File: src/rtl/conva_wb_loader.sv
`default_nettype none
// ============================================================================
// Module   : conva_wb_loader
// Purpose  : Streams conv-layer weights into each unit's weight memory in
//            turn, then the biases into the bias memory, driving the
//            datapath's RISC-V load port from a valid/ready word stream.
// Revision : 1.0 - initial release
// ============================================================================
module conva_wb_loader #(
  parameter int DATA_WIDTH        = 32,
  parameter int ADDRESS_BITS      = 15,
  parameter int KERNAL_SIZE       = 5,
  parameter int NUMBER_OF_FILTERS = 120,
  parameter int IFM_DEPTH         = 16,
  parameter int NUMBER_OF_UNITS   = 3
) (
  input  logic                       clk,
  input  logic                       reset,
  input  logic                       load_start,
  input  logic                       load_abort,
  input  logic [DATA_WIDTH-1:0]      s_data,
  input  logic                       s_valid,
  output logic                       s_ready,
  output logic [DATA_WIDTH-1:0]      riscv_data,
  output logic [ADDRESS_BITS-1:0]    riscv_address,
  output logic [NUMBER_OF_UNITS-1:0] wm_enable_write,
  output logic                       bm_enable_write,
  output logic                       wm_addr_sel,
  output logic                       bm_addr_sel,
  output logic                       busy,
  output logic                       done
);

  // Each unit holds ceil(depth/units) input channels worth of kernels.
  localparam int DEPTH_PER_UNIT = (IFM_DEPTH + NUMBER_OF_UNITS - 1) / NUMBER_OF_UNITS;
  localparam int WORDS_PER_UNIT = KERNAL_SIZE * KERNAL_SIZE * NUMBER_OF_FILTERS * DEPTH_PER_UNIT;
  localparam int UNIT_BITS      = (NUMBER_OF_UNITS > 1) ? $clog2(NUMBER_OF_UNITS) : 1;
  localparam int WORD_BITS      = (WORDS_PER_UNIT > 1) ? $clog2(WORDS_PER_UNIT) : 1;
  localparam int BIAS_BITS      = (NUMBER_OF_FILTERS > 1) ? $clog2(NUMBER_OF_FILTERS) : 1;

  localparam logic [WORD_BITS-1:0] WORD_LAST = WORD_BITS'(WORDS_PER_UNIT - 1);
  localparam logic [UNIT_BITS-1:0] UNIT_LAST = UNIT_BITS'(NUMBER_OF_UNITS - 1);
  localparam logic [BIAS_BITS-1:0] BIAS_LAST = BIAS_BITS'(NUMBER_OF_FILTERS - 1);

  typedef enum logic [1:0] {
    S_IDLE   = 2'd0,
    S_LOAD_W = 2'd1,
    S_LOAD_B = 2'd2,
    S_DONE   = 2'd3
  } state_t;

  state_t                     r_state;
  logic [WORD_BITS-1:0]       r_word_cnt;
  logic [UNIT_BITS-1:0]       r_unit_cnt;
  logic [BIAS_BITS-1:0]       r_bias_cnt;
  logic [NUMBER_OF_UNITS-1:0] w_unit_onehot;
  logic                       w_accept;

  // s_ready is only ever high in the two load states, so it doubles as the
  // "handshake allowed" qualifier.
  assign w_accept = s_valid && s_ready;

  // Decode the current unit into its weight-memory write strobe.
  generate
    for (genvar gi = 0; gi < NUMBER_OF_UNITS; gi++) begin : g_unit_onehot
      assign w_unit_onehot[gi] = (r_unit_cnt == UNIT_BITS'(gi));
    end
  endgenerate

  // Load sequencer: handshake, address counters and all registered outputs.
  always_ff @(posedge clk or negedge reset) begin
    if (!reset) begin
      r_state         <= S_IDLE;
      r_word_cnt      <= '0;
      r_unit_cnt      <= '0;
      r_bias_cnt      <= '0;
      s_ready         <= 1'b0;
      riscv_data      <= '0;
      riscv_address   <= '0;
      wm_enable_write <= '0;
      bm_enable_write <= 1'b0;
      wm_addr_sel     <= 1'b1;
      bm_addr_sel     <= 1'b1;
      busy            <= 1'b0;
      done            <= 1'b0;
    end else begin
      // Strobes and done are single-cycle pulses unless re-armed below.
      wm_enable_write <= '0;
      bm_enable_write <= 1'b0;
      done            <= 1'b0;

      case (r_state)
        S_IDLE: begin
          // A start request outranks a coincident abort here.
          if (load_start) begin
            r_state     <= S_LOAD_W;
            r_word_cnt  <= '0;
            r_unit_cnt  <= '0;
            r_bias_cnt  <= '0;
            s_ready     <= 1'b1;
            busy        <= 1'b1;
            wm_addr_sel <= 1'b0;
            bm_addr_sel <= 1'b0;
          end
        end

        S_LOAD_W: begin
          if (load_abort) begin
            // Any beat taken this cycle is dropped without a write.
            r_state     <= S_IDLE;
            r_word_cnt  <= '0;
            r_unit_cnt  <= '0;
            s_ready     <= 1'b0;
            busy        <= 1'b0;
            wm_addr_sel <= 1'b1;
            bm_addr_sel <= 1'b1;
          end else if (w_accept) begin
            riscv_data      <= s_data;
            riscv_address   <= ADDRESS_BITS'(r_word_cnt);
            wm_enable_write <= w_unit_onehot;
            if (r_word_cnt == WORD_LAST) begin
              r_word_cnt <= '0;
              if (r_unit_cnt == UNIT_LAST) begin
                // Ready stays high so the first bias beat follows directly.
                r_unit_cnt <= '0;
                r_bias_cnt <= '0;
                r_state    <= S_LOAD_B;
              end else begin
                r_unit_cnt <= r_unit_cnt + 1'b1;
              end
            end else begin
              r_word_cnt <= r_word_cnt + 1'b1;
            end
          end
        end

        S_LOAD_B: begin
          if (load_abort) begin
            r_state     <= S_IDLE;
            r_bias_cnt  <= '0;
            s_ready     <= 1'b0;
            busy        <= 1'b0;
            wm_addr_sel <= 1'b1;
            bm_addr_sel <= 1'b1;
          end else if (w_accept) begin
            riscv_data      <= s_data;
            riscv_address   <= ADDRESS_BITS'(r_bias_cnt);
            bm_enable_write <= 1'b1;
            if (r_bias_cnt == BIAS_LAST) begin
              // done coincides with the final bias write strobe.
              r_bias_cnt <= '0;
              r_state    <= S_DONE;
              s_ready    <= 1'b0;
              done       <= 1'b1;
            end else begin
              r_bias_cnt <= r_bias_cnt + 1'b1;
            end
          end
        end

        S_DONE: begin
          // Hand the memory address muxes back to the datapath.
          r_state     <= S_IDLE;
          busy        <= 1'b0;
          wm_addr_sel <= 1'b1;
          bm_addr_sel <= 1'b1;
        end

        default: begin
          r_state <= S_IDLE;
        end
      endcase
    end
  end

endmodule
`default_nettype wire

File: config.mk
export PLATFORM = ihp-sg13g2
export DESIGN_NAME = conva_wb_loader
export DESIGN_NICKNAME = d
export VERILOG_FILES = /design/src/rtl/conva_wb_loader.sv
export SDC_FILE = /design/constraint.sdc
export NUM_CORES = 1
export LEC_CHECK = 0
export BUFFER_PORTS_ARGS = -buffer_cell sg13g2_buf_4
export CORE_MARGIN = 25
export CORE_UTILIZATION = 58
export CTS_BUF_LIST = sg13g2_buf_8 sg13g2_buf_16
export DETAILED_ROUTE_END_ITERATION = 8
export PLACE_DENSITY = 0.89
export REMOVE_ABC_BUFFERS = 1
export SLEW_MARGIN = 20
export SYNTH_ARGS = -nofsm -noshare
export SYNTH_HDL_FRONTEND = slang
export SYNTH_SLANG_ARGS = --single-unit
File: constraint.sdc
create_clock -name clk -period 3.34 [get_ports clk]
set_input_delay 0.501 -clock clk [delete_from_list [all_inputs] [get_ports clk]]
set_output_delay 0.501 -clock clk [all_outputs]
set_load 0.02 [all_outputs]
==> Word-level counts from Yosys, hierarchy flattened <==
Index checks and enable logic that the tools add are counted.
{ "totals": {"reg_bits": 81, "inputBits": 37, "wordCells": 106} }
{ "classes": {"n_addsub": 3, "eq_ne": 21, "muxes": 54, "n_bitwise": 1, "reduce_logical": 15} }
{ "op_table": {"columns": ["op", "n"], "rows": [
  ["15-bit two-way mux", 8],
  ["15-bit one-hot mux with 2 select lines", 2],
  ["7-bit two-way mux", 8],
  ["2-bit two-way mux", 13],
  ["7-bit one-hot mux with 3 select lines", 1],
  ["2-bit != test, second input constant", 8],
  ["15-bit by 1-bit adder with 15-bit output, second input constant", 1],
  ["15-bit == test, second input constant", 1],
  ["3-bit != test, second input constant", 5],
  ["1-bit two-way mux", 14],
  ["5-bit AND reduction", 2],
  ["3-bit two-way mux", 3],
  ["1-bit one-hot mux with 3 select lines", 3],
  ["2-bit one-hot mux with 4 select lines", 1],
  ["7-bit by 1-bit adder with 7-bit output, second input constant", 1],
  ["7-bit == test, second input constant", 1],
  ["7-bit AND reduction", 1],
  ["2-bit == test, second input constant", 3],
  ["3-bit AND reduction", 2],
  ["6-bit AND reduction", 1],
  ["2-bit by 1-bit == test with 1-bit output, second input constant", 2],
  ["2-bit zero test", 2],
  ["2-bit one-hot mux with 2 select lines", 1],
  ["4-bit AND reduction", 1],
  ["other kinds (8)", 9]
]} }

==> Depth between registers and ports, before layout <==
Gate-level depths: netlist of the first run.
{ "logic_depth": {"depth_word": 6, "mapped_depth": 8, "depth_no_buf": 5} }

==> Least setup slack after synthesis of the first run <==
Ideal clock, no wire load.
{ "synth_timing": {"path_kind": "input -> register", "start": "in load_abort", "end": "reg r_word_cnt[14]", "setup_time_ps": 122, "arrival_time_ps": 1277, "slack_ps": 1941, "path_stages": 8, "n_path_buf": 3, "path_cell_list": "buf_2 nor2b_1 a221oi_1 buf_2 buf_2 nand4_1 xnor2_1 nor2_1"} }
{ "synth_via": {"elab_chain_cells": 2, "elab_cells_between_ends": 4, "cone_classes": "1 x eq/ne; 2 x mux; 1 x reduce/logical"} }
{ "synth_rtl": {"columns": ["item", "line_no", "rtl"], "rows": [
  ["start, declared", "20", "input logic load_abort,"],
  ["3-bit != test (no line) or 15-bit two-way mux (tied branches)", null, null],
  ["3-bit AND reduction (no line) or 15-bit one-hot mux with 2 select lines (tied branches)", null, null],
  ["end signal, assigned", "132", "r_word_cnt <= r_word_cnt + 1'b1;"],
  ["end, declared", "53", "logic [WORD_BITS-1:0] r_word_cnt;"]
]} }
Several ways; a longest one is shown, not always the timed one.
A chain may end at the register's enable or synchronous reset.

==> Worst setup path in the final report of the first run <==
{ "layout_timing": {"start": "reg r_state[0]", "end": "reg riscv_data[7]"} }
{ "layout_via": {"elab_chain_cells": 3, "elab_cells_between_ends": 4, "cone_classes": "2 x eq/ne; 2 x reduce/logical"} }
{ "layout_rtl": {"columns": ["item", "line_no", "rtl"], "rows": [
  ["start, declared", "52", "state_t r_state;"],
  ["start signal, assigned", "73", "r_state <= S_IDLE;"],
  ["start signal, assigned", "96", "r_state <= S_LOAD_W;"],
  ["start signal, assigned", "110", "r_state <= S_IDLE;"],
  ["2-bit == test or 2-bit by 1-bit == test with 1-bit output (tied branches)", "92", "case (r_state)"],
  ["2-bit OR reduction (no line) (*)", null, null],
  ["3-bit AND reduction (no line) (*)", null, null],
  ["end signal, assigned", "118", "riscv_data <= s_data;"],
  ["end signal, assigned", "146", "riscv_data <= s_data;"],
  ["end, declared", "24", "output logic [DATA_WIDTH-1:0] riscv_data,"]
]} }
Every way passes the cells marked *; elsewhere a longest branch is shown, timed or not.

==> metrics.cfg, run 1 <==
[status]
outcome = finished, violations left
violations = max-fanout violations

[power]
pwr-share-seq_pct = 50.6
share_comb_of_total_power_pct = 18.4
cellInternalPower_uw = 2670
ir_worst_vdd_uv = 6790
clock_power_share_pct = 31.0
swShare_pct = 21.2
powerDensity_nw_per_um2 = 384
totalPowerFinal_uw = 3390
leakagePower_uw = 0.215
power_switching_uw = 717

[clock_network]
clock-sinks = 81
tritoncts = built
clk_transition_reported_paths_ps = 30
cts-hold-fix-buffers = 0
quantity_of_gates_resized_following_cts = 0
worst_skew_pair.late_latency_ps = 290
clk_path_buf_depth = 2
cts-htree-levels = 4
postCtsSetupBuffers = 0
cts_inserted_buffers = 17
clock-root-buffer = buf_8

[floorplanning]
boundaryPins = 93
floorplan.initialDensity_pct = 61.0
placement_rows = 27
die-area_um2 = 24500
nWellTaps = 0
core_area_um2 = 10800
die_y_um = 157
die-width_um = 157

[worst_setup_path]
cp_data_arrival_time_ps = 1950
startpoint_type = flip-flop
worstSetupPathType = flip-flop to flip-flop
worstSetupEndpointType = flip-flop
path_max_fanout = 8
worst_ep_required_time_ps = 3510

[global_routing]
grt_usage_pct = 8.40
globalRoute.totalOverflow = 0
grt_pass1_vias = 3012
grt_antenna_before_repair = 0
grt_start_max_net_pins = 17
first_pass_grt_wire_length_um = 22400

[logic_synthesis]
post_synth_inst_count = 327
netlist_area_before_placement_um2 = 6600
synth_compound_gate_area_share_pct = 7.45
average_cell_area_after_synthesis_um2 = 20.2
netlist-cell-type-count = 28
post_synthesis_xor_xnor_area_fraction_pct = 3.30
yosys_warning_count = 1
post_synthesis_mux_area_share_pct = 11.0
seq_area_frac_synth_pct = 60.1
ys_seq_elements = 81
fraction_of_the_mapped_netlist_area_in_simple_logic_gates_pct = 14.5
synth_comb_area_leader = simple AND/OR/NAND/NOR gates

[sta]
final.setup.tns_ps = 0
post-route-min-period_ps = 1780
period_utilisation_layout_pct = 53.3
drv_fanout = 1
slew_headroom_pct = 84.7
report.final.setup_viol = 0
hold_viol = 0
postLayoutSetupSlackWorst_ps = 1560
clock.fmax_ghz = 0.561
rsz0062_at_grt = false
worst_clock_skew_ps = 4.84
slew_viol_final = 0
max_slew.worst_pin.slew_ps = 383

[place]
gp_routability_congestion = 0.598
dpl.hpwl_um = 10700
placement.io_buffers = 92
pre_cts_slack_ps = 1420

[layout]
multiInputGateArea_um2 = 2390
filler_cell_count = 358
most_used_cells_in_the_layout_excluding_fill_and_tap_cells = buf_4 (92), dfrbpq_1 (81), mux2_1 (40)
areaGrowthSynthToFinish_pct = 33.5
final_common_cell = buf_4
final-seq-area_um2 = 3970
layout-drive-gt1-share_pct = 24.3
num_antenna_cells = 0
nets = 485

[routing]
detail_route.drc_violations = 0
firstDrtPassIters = 4
vias = 2920
routed_wire_length_per_instance_um = 31.7
postRouteWirelength_um = 14600
drt-initial-drc-count = 210
drtAntennaViolNets = 0
route.detailed.vias_per_inst = 6.33

[run]
maxCapViolCount = 0

[worst_hold_path]
min_path_type = flip-flop to flip-flop

final timing paths:
check / start / end / slack [ps] / depth (start not counted)
setup / recovery: r_state[0] / riscv_data[7] / 1560 / 8
hold / removal: riscv_address[11] / riscv_address[11] / 290 / 2
setup reg to reg: r_state[0] / riscv_data[7] / 1560 / 8
hold reg to reg: riscv_address[11] / riscv_address[11] / 290 / 2
max in group asynchronous: reset / riscv_data[27] / 2130 / 4
min in group asynchronous: reset / r_word_cnt[14] / 420 / 1
synth_stat cells:
cell      instances  share of area (%)
a21o_1            5               0.96
a21oi_1          12                1.6
a21oi_2           1               0.22
a221oi_1          2               0.44
a22oi_1           2               0.33
and2_1            9                1.2
and3_1            3               0.58
and3_2            1               0.19
and4_1            5                1.1
buf_1             9               0.99
buf_2             7               0.96
buf_4             2               0.44
dfrbpq_1         81                 60
inv_1            15                1.2
mux2_1           40                 11
nand2_1          29                3.2
nand2b_1          1               0.14
nand3_1           7               0.96
nand4_1           9                1.5
nor2_1           26                2.9
nor2b_1           3               0.41
nor2b_2           1               0.19
nor3_1            5               0.69
nor4_1            8                1.3
o21ai_1          28                3.8
or2_1             1               0.14
xnor2_1           2               0.44
xor2_1           13                2.9
registers in the layout, summed over array words and instances (netlist names):
register         count
riscv_data          32
r_word_cnt          15
bm_addr_sel          1
r_bias_cnt           7
done                 1
busy                 1
riscv_address       15
bm_enable_write      1
r_state              2
s_ready              1
wm_enable_write      3
r_unit_cnt           2
metrics by stage:
stage | utilization, % | area [µm²] | instances | hold WS [ps]
finish | 81.4 | 8810 | 461 | 288
global placement | 73.7 | 7980 | 429 | 275
detailed placement | 73.7 | 7980 | 429 | 282
floorplan | - | 6440 | 309 | 287
CTS | 81.4 | 8810 | 461 | 291
global route | 81.4 | 8810 | 461 | 307
worst max-delay path, cell delays in order (launching register included):
cell and delay (ps):
dfrbpq_1 180, buf_1 130, nor2b_2 130, o21ai_1 100, or2_1 170, buf_1 220
buf_1 250, buf_1 260, mux2_1 220
power by group through the flow:
stage	clock network [µW]	registers, µW	logic [µW]
detailed placement	0	1710	616
finish	1050	1710	624
CTS	1060	1710	633
global placement	0	1710	603
floorplan	0	1800	168
global route	1100	1730	666
area by class of cell:
type	instances	share of cell area [%]
clock inverter	15	0.927
timing repair buffer	120	17.5
sequential	81	45.0
inverter	15	0.927
clock buffer	17	8.50
multi-input combinational	213	27.1
per-layer routing:
layer / share of wire [%] / GRT usage (%) / wire (µm) / vias up
Metal4: 2.0 / 0.0939 / 290 / 0
Metal2: 50 / 20.5 / 7370 / 1410
Metal5: 0 / 0 / 0 / -
Metal3: 48 / 13.8 / 6960 / 60
Metal1: - / - / - / 1450
cells by family (layout without fill, tap and decap cells):
logic type             count (synthesis)  in the layout
AND/OR/NAND/NOR                      108            108
AO/OA/AOI/OAI                         50             50
buffers and inverters                 33            167
XOR/XNOR                              15             15
multiplexers                          40             40
flip-flops                            81             81
No activity file was read; power rests on OpenSTA's default activity.
==> inputs of run 2 (changes only) <==
--- a/config.mk
+++ b/config.mk
@@ -7,10 +7,10 @@
 export LEC_CHECK = 0
 export BUFFER_PORTS_ARGS = -buffer_cell sg13g2_buf_4
 export CORE_MARGIN = 25
-export CORE_UTILIZATION = 58
+export CORE_UTILIZATION = 49
 export CTS_BUF_LIST = sg13g2_buf_8 sg13g2_buf_16
 export DETAILED_ROUTE_END_ITERATION = 8
-export PLACE_DENSITY = 0.89
+export PLACE_DENSITY = 0.8
 export REMOVE_ABC_BUFFERS = 1
 export SLEW_MARGIN = 20
 export SYNTH_ARGS = -nofsm -noshare
==> constraint.sdc (replaced) <==
create_clock -name clk -period 1.45 [get_ports clk]
set_input_delay 0.2175 -clock clk [delete_from_list [all_inputs] [get_ports clk]]
set_output_delay 0.2175 -clock clk [all_outputs]
set_load 0.02 [all_outputs]
==> run 2 against run 1 <==
  * The run still ends with max-fanout violations unresolved
  * Critical path depth down 2
  * Count of clock-buffer cells in the layout unchanged
  * Total power is 130% higher
  * Sequential power increased by 130%
  * Critical endpoint is now r_word_cnt[14]
==> metrics.cfg, run 2 (synthesis gave the netlist of run 1 again) <==
[routing]
firstDrtPassIters = 4
route.detailed.vias_per_inst = 6.02
postRouteWirelength_um = 14200
routed_wire_length_per_instance_um = 29.6
total_routed_wire_length_on_the_metal2_layer_um = 6750
vias = 2882
drtAntennaViolNets = 0
route.metal4.wl_um = 242
metal3_wirelength_um = 7180
detail_route.drc_violations = 0
drt-initial-drc-count = 207

[worst_setup_path]
worst_ep_required_time_ps = 1620
crit_path_max_incr_delay_ps = 230
reg2reg_slack_ps = 160
crit_slowest_cell = dfrbpq_1
worstPathBufferInverterCount = 1
path_delay_family = simple AND/OR/NAND/NOR gates
rr_startpoint = r_word_cnt[1]
worstSetupPathType = flip-flop to flip-flop
timing.rr.end = r_word_cnt[14]
startpoint_type = flip-flop
worstSetupEndpointType = flip-flop
path_max_fanout = 5
critical_path.endpoint = r_word_cnt[14]
crit_chain = and3_1, and3_2, nand4_1, a21oi_2, buf_1, nor2_1
worst_r2r_path_depth = 6
cp_data_arrival_time_ps = 1460
worst-path-stages = 6
crit_start = r_word_cnt[1]

[layout]
final_common_cell = buf_4
number_of_flip_flops_under_the_largest_register_name = 32
largest-register = riscv_data
final_core_utilization_pct = 68.8
layout-drive-gt1-share_pct = 25.1
areaGrowthSynthToFinish_pct = 36.3
num_antenna_cells = 0
reg_top3 = riscv_data: 32 flops, r_word_cnt: 15 flops, riscv_address: 15 flops
nets = 503
most_used_cells_in_the_layout_excluding_fill_and_tap_cells = buf_4 (99), dfrbpq_1 (81), mux2_1 (40)
finalInstanceArea_um2 = 8990

[clock_network]
clk_transition_reported_paths_ps = 30
clock-sinks = 81
postCtsSetupBuffers = 0
clock-root-buffer = buf_8
worst_skew_pair.late_latency_ps = 300
cts-htree-levels = 4
clk_path_buf_depth = 2
tritoncts = built
cts-hold-fix-buffers = 0
quantity_of_gates_resized_following_cts = 0
cts_inserted_buffers = 17

[run]
maxCapViolCount = 0

[floorplanning]
core_area_um2 = 13100
boundaryPins = 93
nWellTaps = 0
die-width_um = 166
die-area_um2 = 27600
floorplan.initialDensity_pct = 50.5
placement_rows = 30
die_y_um = 166

[sta]
drv_fanout = 1
worst_clock_skew_ps = 5.42
clock.fmax_ghz = 0.776
report.final.setup_viol = 0
hold_viol = 0
postLayoutSetupSlackWorst_ps = 161
rsz0062_at_grt = false
slew_viol_final = 0
period_utilisation_layout_pct = 88.9
post-route-min-period_ps = 1290
final.setup.tns_ps = 0
max_slew.worst_pin.slew_ps = 314
slew_headroom_pct = 87.5

[power]
swShare_pct = 20.9
leakagePower_uw = 0.335
powerDensity_nw_per_um2 = 867
cellInternalPower_uw = 6160
totalPowerFinal_uw = 7800
share_comb_of_total_power_pct = 18.4
pwr-share-seq_pct = 50.6
clock_power_share_pct = 31.1
ir_worst_vdd_uv = 9080
power_switching_uw = 1630

[place]
pre_cts_slack_ps = 157
gp_routability_congestion = 0.582
dpl-instance-area_um2 = 8160
placement.io_buffers = 92
dpl.hpwl_um = 10900

[global_routing]
grt_usage_pct = 7.09
grt_start_max_net_pins = 17
grt_pass1_vias = 2962
grt_antenna_before_repair = 0
globalRoute.totalOverflow = 0
first_pass_grt_wire_length_um = 21900

[worst_hold_path]
min_path_type = input pin to flip-flop

[status]
violations = max-fanout violations
outcome = finished, violations left

run 2: how the worst min path moves through the flow:
stage | startpoint | end | slack [ps] | depth (start not counted)
floorplan | load_abort | r_state[1] | 270 | 1
global placement | riscv_address[12] | riscv_address[12] | 280 | 2
detailed placement | riscv_address[6] | riscv_address[6] | 280 | 2
CTS | s_data[18] | riscv_data[18] | 100 | 2
global route | s_data[18] | riscv_data[18] | 90 | 2
finish | s_data[18] | riscv_data[18] | 110 | 2
run 2: layout make-up:
cell class	instances	area [µm²]
Clock buffer	17	749
Clock inverter	15	81.6
Fill cell	575	4070
Multi-Input combinational cell	213	2390
Timing Repair Buffer	138	1720
Inverter	15	81.6
Sequential cell	81	3970
run 2: routing by layer:
| layer | track usage (%) | vias to the layer above | part of all wire (%) |
|---|---|---|---|
| Metal5 | 0 | - | 0.028 |
| Metal4 | 0 | 2 | 1.7 |
| Metal3 | 12.4 | 50 | 51 |
| Metal2 | 16.3 | 1335 | 48 |
| Metal1 | - | 1495 | - |
run 2: power groups by stage:
stage                     Clock [µW]  Sequential (µW)  Combinational (µW)
after floorplan                    0             4150                 387
after global placement             0             3940                1400
after detailed placement           0             3960                1430
after CTS                       2450             3950                1450
after global routing            2550             3990                1520
final                           2420             3940                1430
run 2: worst register-to-register path, delay by kind of cell (launching register included):
family,cells,stage delay [ps]
DFF,1,230
buffers and inverters,1,160
AOI/OAI and AO/OA,1,160
and+or+nand+nor,4,620
run 2: stage by stage:
step | hold slack [ps] | cells
CTS | 99.0 | 479
floorplan | 270 | 309
global placement | 276 | 446
global route | 86.2 | 479
detailed placement | 281 | 447
finish | 112 | 479
